$ cat src/rtl/vga_sync_monitor.sv
// Receive-side VGA timing monitor: recovers pixel/line position from HS/VS, locks to the
// expected frame timing and counts timing errors. Optional macro: VGA_SYNC_MONITOR_SYNC2FF_EN.
module vga_sync_monitor #(
    parameter int unsigned H_TOTAL     = 800,
    parameter int unsigned H_SYNC      = 96,
    parameter int unsigned H_BP        = 48,
    parameter int unsigned H_ACT       = 640,
    parameter int unsigned V_TOTAL     = 525,
    parameter int unsigned V_SYNC      = 2,
    parameter int unsigned V_BP        = 33,
    parameter int unsigned V_ACT       = 480,
    parameter int unsigned LOCK_FRAMES = 2
) (
    input  logic       CLK,
    input  logic       RESETN,
    input  logic       PIX_EN,
    input  logic       HS,
    input  logic       VS,
    output logic [9:0] X,
    output logic [9:0] Y,
    output logic       ACTIVE,
    output logic       LOCKED,
    output logic       FRAME_START,
    output logic [7:0] ERR_CNT,
    output logic [1:0] STATE
);

    typedef enum logic [1:0] {
        S_HUNT  = 2'd0,
        S_CHECK = 2'd1,
        S_LOCK  = 2'd2
    } state_t;

    localparam logic [9:0] L_H_LAST  = 10'(H_TOTAL - 1);
    localparam logic [9:0] L_V_LAST  = 10'(V_TOTAL - 1);
    localparam logic [9:0] L_H_START = 10'(H_SYNC + H_BP);
    localparam logic [9:0] L_H_END   = 10'(H_SYNC + H_BP + H_ACT);
    localparam logic [9:0] L_V_START = 10'(V_SYNC + V_BP);
    localparam logic [9:0] L_V_END   = 10'(V_SYNC + V_BP + V_ACT);
    localparam logic [2:0] L_LOCK    = 3'(LOCK_FRAMES);

    logic       w_hs;
    logic       w_vs;

`ifdef VGA_SYNC_MONITOR_SYNC2FF_EN
    logic [1:0] r_hs_sync;
    logic [1:0] r_vs_sync;

    always_ff @(posedge CLK or negedge RESETN) begin
        if (!RESETN) begin
            r_hs_sync <= '1;
            r_vs_sync <= '1;
        end else begin
            r_hs_sync <= {r_hs_sync[0], HS};
            r_vs_sync <= {r_vs_sync[0], VS};
        end
    end

    assign w_hs = r_hs_sync[1];
    assign w_vs = r_vs_sync[1];
`else
    assign w_hs = HS;
    assign w_vs = VS;
`endif

    state_t     r_state;
    state_t     w_state_nxt;
    logic       r_hs_prev;
    logic       r_vs_prev;
    logic [9:0] r_hcnt;
    logic [9:0] r_vcnt;
    logic [2:0] r_good;
    logic       r_frame_err;
    logic [7:0] r_err;
    logic [9:0] r_x;
    logic [9:0] r_y;
    logic       r_active;
    logic       r_locked;
    logic       r_fs;

    logic       w_hs_fall;
    logic       w_vs_fall;
    logic [9:0] w_hcnt_nxt;
    logic [9:0] w_vcnt_nxt;
    logic       w_h_sat;
    logic       w_v_sat;
    logic       w_h_err;
    logic       w_v_err;
    logic       w_any_err;
    logic [2:0] w_good_nxt;
    logic [2:0] w_good_inc;
    logic [1:0] w_err_inc;
    logic [8:0] w_err_sum;
    logic       w_act_nxt;
    logic [9:0] w_x_nxt;
    logic [9:0] w_y_nxt;

    assign w_hs_fall = PIX_EN & r_hs_prev & ~w_hs;
    assign w_vs_fall = PIX_EN & r_vs_prev & ~w_vs;
    assign w_h_err   = w_hs_fall && (r_hcnt != L_H_LAST) && (r_state != S_HUNT);
    assign w_v_err   = w_vs_fall && (r_vcnt != L_V_LAST) && (r_state != S_HUNT);
    assign w_any_err = w_h_err | w_v_err;
    assign w_good_inc = r_good + 3'd1;

    // Saturation is flagged only on the step into 1023 so a stuck counter counts once.
    always_comb begin
        w_hcnt_nxt = r_hcnt;
        w_vcnt_nxt = r_vcnt;
        w_h_sat    = 1'b0;
        w_v_sat    = 1'b0;
        if (PIX_EN) begin
            if (w_hs_fall) begin
                w_hcnt_nxt = '0;
            end else if (r_hcnt != '1) begin
                w_hcnt_nxt = r_hcnt + 10'd1;
                w_h_sat    = (r_hcnt == 10'd1022);
            end
            if (w_vs_fall) begin
                w_vcnt_nxt = '0;
            end else if (w_hs_fall && (r_vcnt != '1)) begin
                w_vcnt_nxt = r_vcnt + 10'd1;
                w_v_sat    = (r_vcnt == 10'd1022);
            end
        end
    end

    always_comb begin
        w_state_nxt = r_state;
        w_good_nxt  = r_good;
        if (PIX_EN) begin
            if (w_h_sat || w_v_sat) begin
                w_state_nxt = S_HUNT;
                w_good_nxt  = '0;
            end else begin
                case (r_state)
                    S_HUNT: begin
                        if (w_vs_fall) begin
                            w_state_nxt = S_CHECK;
                            w_good_nxt  = '0;
                        end
                    end
                    S_CHECK: begin
                        if (w_vs_fall) begin
                            if (!r_frame_err && !w_any_err) begin
                                w_good_nxt = w_good_inc;
                                if (w_good_inc == L_LOCK) begin
                                    w_state_nxt = S_LOCK;
                                end
                            end else begin
                                w_good_nxt = '0;
                            end
                        end
                    end
                    S_LOCK: begin
                        if (w_any_err) begin
                            w_state_nxt = S_CHECK;
                            w_good_nxt  = '0;
                        end
                    end
                    default: begin
                        w_state_nxt = S_HUNT;
                        w_good_nxt  = '0;
                    end
                endcase
            end
        end
    end

    assign w_err_inc = 2'(w_any_err) + 2'(w_h_sat) + 2'(w_v_sat);
    assign w_err_sum = {1'b0, r_err} + {7'd0, w_err_inc};

    // Outputs are derived from the post-update counters so they align with the sampled tick.
    assign w_act_nxt = (w_hcnt_nxt >= L_H_START) && (w_hcnt_nxt < L_H_END) &&
                       (w_vcnt_nxt >= L_V_START) && (w_vcnt_nxt < L_V_END) &&
                       (w_state_nxt == S_LOCK);
    assign w_x_nxt   = w_act_nxt ? (w_hcnt_nxt - L_H_START) : '0;
    assign w_y_nxt   = w_act_nxt ? (w_vcnt_nxt - L_V_START) : '0;

    always_ff @(posedge CLK or negedge RESETN) begin
        if (!RESETN) begin
            r_state     <= S_HUNT;
            r_hs_prev   <= 1'b1;
            r_vs_prev   <= 1'b1;
            r_hcnt      <= '0;
            r_vcnt      <= '0;
            r_good      <= '0;
            r_frame_err <= 1'b0;
            r_err       <= '0;
            r_x         <= '0;
            r_y         <= '0;
            r_active    <= 1'b0;
            r_locked    <= 1'b0;
            r_fs        <= 1'b0;
        end else begin
            r_state  <= w_state_nxt;
            r_good   <= w_good_nxt;
            r_hcnt   <= w_hcnt_nxt;
            r_vcnt   <= w_vcnt_nxt;
            r_locked <= (w_state_nxt == S_LOCK);
            r_fs     <= PIX_EN && w_act_nxt && (w_x_nxt == '0) && (w_y_nxt == '0);
            r_err    <= w_err_sum[8] ? 8'hFF : w_err_sum[7:0];
            if (PIX_EN) begin
                r_hs_prev <= w_hs;
                r_vs_prev <= w_vs;
                r_active  <= w_act_nxt;
                r_x       <= w_x_nxt;
                r_y       <= w_y_nxt;
                if (w_vs_fall) begin
                    r_frame_err <= 1'b0;
                end else if (w_h_err) begin
                    r_frame_err <= 1'b1;
                end
            end
        end
    end

    assign X           = r_x;
    assign Y           = r_y;
    assign ACTIVE      = r_active;
    assign LOCKED      = r_locked;
    assign FRAME_START = r_fs;
    assign ERR_CNT     = r_err;
    assign STATE       = r_state;

endmodule

$ cat config.mk
export PLATFORM = ihp-sg13g2
export DESIGN_NAME = vga_sync_monitor
export DESIGN_NICKNAME = d
export VERILOG_FILES = /design/src/rtl/vga_sync_monitor.sv
export SDC_FILE = /design/constraint.sdc
export NUM_CORES = 1
export LEC_CHECK = 0
export BUFFER_PORTS_ARGS = -buffer_cell sg13g2_buf_4
export CAP_MARGIN = 20
export CORE_MARGIN = 25
export CORE_UTILIZATION = 30
export DETAILED_ROUTE_END_ITERATION = 10
export GPL_TIMING_DRIVEN = 0
export PLACE_DENSITY = 0.57
export SYNTH_ARGS = -nofsm -noshare
export SYNTH_HDL_FRONTEND = slang
export SYNTH_SLANG_ARGS = --single-unit
$ cat constraint.sdc
create_clock -name CLK -period 2.34 [get_ports CLK]
set_input_delay 0.468 -clock CLK [delete_from_list [all_inputs] [get_ports CLK]]
set_output_delay 0.468 -clock CLK [all_outputs]
set_load 0.01 [all_outputs]
==> flow_summary.yaml, run 1 <==
power_and_ir_drop:
  p_sw_uw: 674.7
  seqPwrFrac_pct: 46.4
  switching_share_pct: 19.88
  intPower_uw: 2719
  p_leak_uw: 0.7959
  power_frac_clock_pct: 41.7
  peakVddDrop_mv: 7.407
  p_per_area_nw_per_um2: 423.3
  comb_power_share_pct: 11.9
logic_synthesis:
  synthCells: 405
  ys_types: 34
  synth-seq-cells: 58
  syn_avg_cell_area_um2: 15.28
  syn_nets: 410
  syn-cell-area_um2: 6187
  synth_top_flop_cell: "dfrbpq_1"
  ys_seq_area_share_pct: 45.92
  yosysWarnings: 1
worst_setup_path:
  start_kind: "input pin"
  crit_path_max_fanout: 8
  regToRegSetupSlack_ns: 0.19
  rr_worst_depth: 18
  endpoint_kind: "flop"
  r2r_end: "X[9]$_DFFE_PN0P_"
  cp_data_required_time_ns: 2.51
  cp.arrival_ns: 2.37
  r2r_start: "r_hcnt[0]$_DFF_PN0_"
  crit_type: "input pin to flop"
sta:
  whs_ns: 0.2899
  hold_viol_final: 0
  fin_skew_ns: 0.02215
  period_share_pct: 94.14
  tns_ns: 0
  fanout_violations: 1
  worst_pin_slew_ns: 0.2739
  min_period_ns: 2.203
  setup_violations: 0
  fmax_mhz: 454.0
  setup_ws_ns: 0.1372
  maxSlewHeadroom_pct: 89.08
  drv_slew: 0
drt:
  routed_wl_mm: 13.76
  drt_iter0_drc: 215
  viasPerCell: 6.333
  ant_nets: 0
  drcViolationCount: 0
  drt_pre_antenna_iters: 4
  vias: 3293
  routedWlPerCell_um: 26.47
job:
  drv_cap: 0
die:
  initial_utilization_pct: 30.93
  die_h_um: 193.6
  core_area_um2: 20010
  die-width_um: 193.6
  nWellTaps: 0
  num_rows: 37
  dieArea_um2: 37480
  io_pins: 38
clocking:
  htreeDepth: 4
  cts_buffers: 17
  clock-root-buffer: "buf_8"
  clock_latency_ns: 0.30
  cts_tree: "done"
  cts.sinks: 58
  clock_path_buffers: 2
  cts.clk_slew.worst_paths_ns: 0.03
global_route:
  grt_max_degree: 17
  grt_pass1_wl_mm: 21.47
  grt_pass1_vias: 3327
  grt_remaining_overflow: 0
  antenna_found_initial: 0
  grt_usage_pct: 5.114
placed_design:
  post_dp_cell_area_um2: 6906
  dp_hpwl_mm: 10.51
  io_buffer_count: 35
  dp_slack_ns: -0.7907
  place_congestion: 0.4593
final_layout:
  layout_commonest_cell: "dfrbpq_1"
  finalNetCount: 521
  n_fill_cell: 1285
  area.growth.synth_to_final_pct: 29.62
  layout_common_cells: "57 x dfrbpq_1, 53 x nand2_1, 52 x buf_1"
  finalInstanceArea_um2: 8020
  n_antenna_cell: 0
  drive_above_1_share_pct: 17.88
status:
  status: "complete, but fails checks"
  violations: "max-fanout violations"
min_path:
  holdPathStages: 2
  min_path_type: "flop to flop"
  hold_end: "Y[7]$_DFFE_PN0P_"
  hp-start: "Y[7]$_DFFE_PN0P_"
==> critical path, cell delays in order <==
cell	delay (ns)
buf_2	0.07
buf_4	0.09
nand2b_1	0.07
buf_1	0.09
buf_1	0.11
nand2b_2	0.13
buf_1	0.08
nand4_1	0.25
a21o_1	0.20
a221oi_1	0.15
buf_2	0.13
and3_2	0.17
nand4_1	0.27
o21ai_1	0.09
==> cells in the mapped netlist (4+ instances only) <==
cell / instances / area share (%)
nor3_1: 10 / 1.5
nand2_1: 53 / 6.2
or3_1: 4 / 0.82
nand2b_1: 14 / 2.1
xor2_1: 5 / 1.2
buf_4: 4 / 0.94
dfrbpq_1: 58 / 46
a21oi_1: 25 / 3.7
nand4_1: 20 / 3.5
a21o_1: 6 / 1.2
a22oi_1: 4 / 0.70
o21ai_1: 46 / 6.7
nor4_1: 5 / 0.88
xnor2_1: 9 / 2.1
or2_1: 6 / 0.88
nand3_1: 15 / 2.2
mux2_1: 6 / 1.8
and4_1: 5 / 1.2
nor2_1: 31 / 3.6
buf_1: 10 / 1.2
a221oi_1: 9 / 2.1
and2_1: 10 / 1.5
inv_1: 22 / 1.9
and3_1: 6 / 1.2
==> kinds of logic after synthesis <==
kind of cell / after synthesis / share of synthesized area, %
xor gates and xnor gates: 14 / 3.285
muxes: 6 / 1.760
AOI/OAI and AO/OA: 90 / 14.46
other: 1 / 0.1173
buffers and inverters: 42 / 5.631
DFF: 58 / 45.92
and+or+nand+nor: 194 / 28.83
==> sequential cells by signal, summed over array words and instances (netlist names) <==
register / cells
ACTIVE: 1
r_good: 3
FRAME_START: 1
r_hcnt: 10
ERR_CNT: 8
LOCKED: 1
r_vcnt: 10
STATE: 2
X: 10
r_hs_prev: 1
r_vs_prev: 1
Y: 9
r_frame_err: 1
==> per-stage QoR <==
step | utilization, % | instances | power [µW]
finish | 40.09 | 520 | 3394
CTS | 39.25 | 507 | 3407
floorplan | - | 405 | 1808
detailed placement | 34.52 | 469 | 1975
global route | 40.09 | 520 | 3526
global placement | 33.47 | 440 | 1952
==> power groups by stage <==
| stage | Clock (µW) | Sequential (µW) | Combinational [µW] |
|---|---|---|---|
| after floorplan | 0 | 1580 | 230 |
| after global placement | 0 | 1580 | 370 |
| after detailed placement | 0 | 1590 | 389 |
| after CTS | 1430 | 1580 | 400 |
| after global routing | 1480 | 1590 | 455 |
| final | 1410 | 1580 | 405 |
==> cell type report <==
class	instances	area [µm²]	share of cell area (%)
multi-input cells	304	3030	37.78
flip-flops and latches	58	2843	35.45
repair buffers	92	997.9	12.44
clock buffers	17	749.3	9.344
plain buffers	20	239.5	2.986
inverters	22	119.8	1.493
clock inverters	6	32.66	0.4072
tie cells	1	7.258	0.09050
==> layer usage <==
metal   GRT usage [%]  wire length (µm)  up-vias
Metal2          12.52              7038     1514
Metal3          8.195              6173       76
Metal1              -                 -     1703
Metal4         0.2279               551        0
Metal5              0                 0        -
==> timing repair <==
item,CTS,global route
endpoints found under the hold margin,0,0
resized for setup,14,14
setup endpoints to repair,25,15
pin swaps,11,6
setup buffers,15,13
hold buffers,0,0
==> how the worst max path moves through the flow <==
stage	start	endpoint	slack, ns	depth (start not counted)
after floorplan	HS	X[7]$_DFFE_PN0P_	0.33	11
after global placement	HS	X[9]$_DFFE_PN0P_	-0.27	12
after detailed placement	PIX_EN	X[9]$_DFFE_PN0P_	-0.79	16
after CTS	HS	X[9]$_DFFE_PN0P_	0.004	15
after global routing	PIX_EN	X[6]$_DFFE_PN0P_	-0.01	17
final	PIX_EN	ERR_CNT[4]$_DFF_PN0_	0.14	14
Power figures use the tool's default switching activity.
==> run 2, diff against run 1 <==
--- a/config.mk
+++ b/config.mk
@@ -11,7 +11,7 @@
 export CORE_UTILIZATION = 30
 export DETAILED_ROUTE_END_ITERATION = 10
 export GPL_TIMING_DRIVEN = 0
-export PLACE_DENSITY = 0.57
+export PLACE_DENSITY = 0.46
 export SYNTH_ARGS = -nofsm -noshare
 export SYNTH_HDL_FRONTEND = slang
 export SYNTH_SLANG_ARGS = --single-unit
==> run 2 against run 1 <==
The run still ends with max-fanout violations unresolved; global-route usage grew 0.42 points; hold slack is essentially flat; register-to-register slack lost 0.11 ns; total power grew 0.11%; clock power is essentially flat; combinational power shrank 1%; clock skew shrank 0.0078 ns; critical path type is now flop to flop; highest routed layer unchanged.
==> flow_summary.yaml, run 2 (synthesized netlist as in run 1, its figures left out) <==
sta:
  fin_skew_ns: 0.01433
  worst_pin_slew_ns: 0.3468
  hold_viol_final: 0
  fmax_mhz: 442.6
  maxSlewHeadroom_pct: 86.17
  tns_ns: 0
  min_period_ns: 2.259
  rsz0062_at_grt: "false"
  setup_violations: 0
  fanout_violations: 1
  period_share_pct: 96.55
  drv_slew: 0
clocking:
  clock_path_buffers: 2
  clock-root-buffer: "buf_8"
  clock_latency_ns: 0.30
  cts.sinks: 58
  htreeDepth: 4
  cts.clk_slew.worst_paths_ns: 0.03
  cts_buffers: 17
  cts_tree: "done"
job:
  drv_cap: 0
placed_design:
  dp.cells: 468
  io_buffer_count: 35
  dp_hpwl_mm: 11.14
  post_dp_cell_area_um2: 6898
  place_congestion: 0.4616
status:
  status: "complete, but fails checks"
  violations: "max-fanout violations"
worst_setup_path:
  crit_type: "flop to flop"
  start_kind: "flop"
  cp_data_required_time_ns: 2.51
  endpoint_kind: "flop"
  crit_path_max_fanout: 8
  cp.arrival_ns: 2.43
drt:
  drt_iter0_drc: 277
  drt_pre_antenna_iters: 4
  ant_nets: 0
  viasPerCell: 6.382
  drcViolationCount: 0
  vias: 3312
  routed_wl_mm: 14.79
  routedWlPerCell_um: 28.49
final_layout:
  area.growth.synth_to_final_pct: 29.79
  stdcell_count: 519
  n_fill_cell: 1285
  finalNetCount: 520
  layout_commonest_cell: "dfrbpq_1"
  utilization_pct: 40.14
  drive_above_1_share_pct: 17.92
  layout_common_cells: "55 x dfrbpq_1, 53 x nand2_1, 53 x buf_1"
  n_antenna_cell: 0
  finalInstanceArea_um2: 8031
die:
  dieArea_um2: 37480
  io_pins: 38
  die_h_um: 193.6
  num_rows: 37
  core_area_um2: 20010
  nWellTaps: 0
  die-width_um: 193.6
  initial_utilization_pct: 30.93
global_route:
  grt_pass1_vias: 3443
  grt_max_degree: 17
  grt_usage_pct: 5.539
  grt_pass1_wl_mm: 22.91
  antenna_found_initial: 0
  grt_remaining_overflow: 0
power_and_ir_drop:
  p_leak_uw: 0.7940
  p_per_area_nw_per_um2: 423.1
  peakVddDrop_mv: 7.834
min_path:
  min_path_type: "flop to flop"
[run 2: metal layers]
layer	track usage (%)	wire length, µm
Metal2	13.05	7226
Metal5	0	0
Metal3	9.468	7108
Metal4	0	453
[run 2: area by class of cell]
type | count | area [µm²] | share of cell area (%)
sequential | 58 | 2847 | 35.45
clock inverter | 6 | 32.66 | 0.4067
multi-input combinational | 304 | 3039 | 37.84
timing repair buffer | 92 | 1018 | 12.68
buffer | 19 | 217.7 | 2.711
inverter | 22 | 119.8 | 1.491
clock buffer | 17 | 749.3 | 9.331
tie | 1 | 7.258 | 0.09038
[run 2: power by group]
part	internal (µW)	total [µW]	switching [µW]
combinational	191	400	209
sequential	1500	1580	81.4
clock	1030	1420	389
[run 2: worst paths after layout]
check	from	end	slack [ns]	cells after the start
hold / removal	X[2]$_DFFE_PN0P_	X[2]$_DFFE_PN0P_	0.29	2
setup reg to reg	r_hcnt[4]$_DFF_PN0_	ERR_CNT[4]$_DFF_PN0_	0.08	12
min in group asynchronous	RESETN	r_good[2]$_DFFE_PN0P_	0.53	2
setup / recovery	r_hcnt[4]$_DFF_PN0_	ERR_CNT[4]$_DFF_PN0_	0.08	12
hold reg to reg	X[2]$_DFFE_PN0P_	X[2]$_DFFE_PN0P_	0.29	2
max in group asynchronous	RESETN	r_hcnt[4]$_DFF_PN0_	1.12	4
[run 2: critical path, cell delays in order (launching register included)]
cell      delay, ns
dfrbpq_1       0.18
buf_8          0.07
buf_1          0.16
and3_1         0.17
nand3_1        0.14
buf_1          0.14
or4_1          0.28
a21o_1         0.16
a221oi_1       0.31
and3_2         0.25
nand4_1        0.11
buf_4          0.12
o21ai_1        0.04
[run 2: through the flow]
step / worst slack (ns) / hold slack, ns / total power [µW]
global placement: -0.2705 / 0.2812 / 1963
global route: 0.0008411 / 0.3020 / 3533
floorplan: 0.3279 / 0.2695 / 1808
CTS: 0.01895 / 0.2939 / 3416
detailed placement: -0.7778 / 0.2850 / 1977
finish: 0.08073 / 0.2900 / 3398
[run 2: repair_timing]
item / in CTS / in global routing
pin swaps: 9 / 11
cloned: 0 / 0
gates resized for setup: 11 / 21
setup buffers: 20 / 12
endpoints found under the setup margin: 25 / 17
hold buffers: 0 / 0
==> run 3, diff against run 2 <==
--- a/config.mk
+++ b/config.mk
@@ -11,6 +11,7 @@
 export CORE_UTILIZATION = 30
 export DETAILED_ROUTE_END_ITERATION = 10
 export GPL_TIMING_DRIVEN = 0
+export MAX_ROUTING_LAYER = Metal4
 export PLACE_DENSITY = 0.46
 export SYNTH_ARGS = -nofsm -noshare
 export SYNTH_HDL_FRONTEND = slang
==> run 3 against run 2 <==
The run still ends with max-fanout violations unresolved; sequential share of layout area hardly changed; combinational power is 1% higher; final area hardly changed; register-to-register slack better by 0.03 ns; total power hardly changed; count of clock-buffer cells in the layout stayed put; sequential cell count stayed put; non-clock buffer count is 1 lower; cell count is 0.19% lower; worst setup slack better by 0.026 ns.
==> flow_summary.yaml, run 3 (synthesized netlist as in run 1, its figures left out) <==
worst_setup_path:
  cp_data_required_time_ns: 2.50
  crit_type: "flop to flop"
  critPathLaunch: "r_hcnt[4]$_DFF_PN0_"
  endpoint_kind: "flop"
  cp.arrival_ns: 2.40
  crit_slowest_cell: "a221oi_1"
  r2r_start: "r_hcnt[4]$_DFF_PN0_"
  start_kind: "flop"
  path_cells: "buf_8 -> buf_1 -> and3_1 -> nand3_1 -> buf_2 -> or4_1 -> a21o_1 -> a221oi_1 -> and3_2 -> nand4_1 -> buf_4 -> o21ai_1"
  max_stage_delay_ns: 0.29
  crit_path_max_fanout: 8
die:
  die_h_um: 193.6
  dieArea_um2: 37480
  initial_utilization_pct: 30.93
  io_pins: 38
  num_rows: 37
  nWellTaps: 0
  die-width_um: 193.6
  core_area_um2: 20010
placed_design:
  place_congestion: 0.5653
  dp_hpwl_mm: 11.14
  post_dp_cell_area_um2: 6898
  io_buffer_count: 35
final_layout:
  layout_common_cells: "58 x dfrbpq_1, 53 x nand2_1, 51 x buf_1"
  layout_commonest_cell: "dfrbpq_1"
  area.growth.synth_to_final_pct: 29.68
  finalInstanceArea_um2: 8023
  drive_above_1_share_pct: 17.37
  n_antenna_cell: 0
  finalNetCount: 519
  utilization_pct: 40.11
  n_fill_cell: 1283
drt:
  routed_wl_mm: 14.69
  drt_pre_antenna_iters: 5
  drcViolationCount: 0
  drt_iter0_drc: 238
  viasPerCell: 6.373
  routedWlPerCell_um: 28.35
  vias: 3301
  ant_nets: 0
clocking:
  clock-root-buffer: "buf_8"
  cts.sinks: 58
  clock_path_buffers: 2
  hold_buffers: 0
  htreeDepth: 4
  cts.clk_slew.worst_paths_ns: 0.03
  cts_buffers: 17
  clock_latency_ns: 0.29
  cts_tree: "done"
power_and_ir_drop:
  peakVddDrop_mv: 7.283
  seqPwrFrac_pct: 46.4
  p_leak_uw: 0.7958
  p_per_area_nw_per_um2: 423.3
  power_frac_clock_pct: 41.7
  switching_share_pct: 19.95
  p_sw_uw: 677.4
  intPower_uw: 2718
  comb_power_share_pct: 11.9
global_route:
  grt_pass1_wl_mm: 22.91
  antenna_found_initial: 0
  grt_remaining_overflow: 0
  grt_max_degree: 17
  grt_pass1_vias: 3485
  grt_usage_pct: 7.672
sta:
  worst_pin_slew_ns: 0.3272
  min_period_ns: 2.233
  whs_ns: 0.2892
  hold_viol_final: 0
  maxSlewHeadroom_pct: 86.95
  fin_skew_ns: 0.007218
  fmax_mhz: 447.8
  setup_violations: 0
  period_share_pct: 95.44
  drv_slew: 0
  fanout_violations: 1
job:
  drv_cap: 0
status:
  status: "complete, but fails checks"
  violations: "max-fanout violations"
min_path:
  hp-start: "X[2]$_DFFE_PN0P_"
  min_path_type: "flop to flop"
==> run 3: changes by cell type in the layout (fill, tap and decap cells not counted), sizes merged <==
cell | before | now
buf | 128 | 127
==> run 3: critical path: cells and delay by family (launching register included) <==
family / cells / cell delay [ns]
AOI/OAI and AO/OA: 3 / 0.49
buffers and inverters: 4 / 0.48
DFF: 1 / 0.18
and+or+nand+nor: 5 / 0.96
==> run 3: area by class of cell <==
type / instances / area (µm²) / area share, %
Clock inverter: 6 / 32.66 / 0.4071
Inverter: 22 / 119.8 / 1.493
Timing Repair Buffer: 90 / 1003 / 12.51
Buffer: 20 / 241.3 / 3.008
Tie cell: 1 / 7.258 / 0.09046
Multi-Input combinational cell: 304 / 3028 / 37.74
Sequential cell: 58 / 2841 / 35.41
Clock buffer: 17 / 749.3 / 9.340
==> run 3: power by group through the flow <==
| stage | clock, µW | combinational [µW] | sequential [µW] |
|---|---|---|---|
| after detailed placement | 0 | 390 | 1590 |
| after floorplan | 0 | 230 | 1580 |
| after global routing | 1490 | 456 | 1590 |
| after CTS | 1440 | 400 | 1570 |
| after global placement | 0 | 380 | 1580 |
| final | 1420 | 405 | 1570 |
==> run 3: path summary, 6_finish.rpt <==
path                                              end  slack, ns  cells past startpoint
worst min register to register       X[2]$_DFFE_PN0P_       0.29                      2
worst max register to register   ERR_CNT[4]$_DFF_PN0_       0.11                     12
worst max-delay path             ERR_CNT[4]$_DFF_PN0_       0.11                     12
worst min-delay path                 X[2]$_DFFE_PN0P_       0.29                      2
max in group asynchronous         r_hcnt[4]$_DFF_PN0_       1.13                      4
min in group asynchronous       r_good[2]$_DFFE_PN0P_       0.55                      2
==> run 3: what timing repair did <==
action | 4_1_cts | 5_1_grt
gates resized for setup | 11 | 16
endpoints found under the setup margin | 25 | 17
pin swaps | 9 | 11
setup buffers | 20 | 11
==> run 3: per-layer routing <==
metal / GRT usage [%] / wire length [µm]
Metal2: 12.90 / 7287
Metal3: 9.580 / 7105
Metal4: 0 / 294
Metal5: - / 0
==> run 3: metrics by stage <==
step	std cells	TNS [ns]	setup slack (ns)	power, µW
global route	518	-0.06881	-0.01619	3532
global placement	440	-4.697	-0.2705	1963
CTS	510	0	0.01895	3416
floorplan	405	0	0.3279	1808
detailed placement	468	-12.87	-0.7778	1977
finish	518	0	0.1068	3396
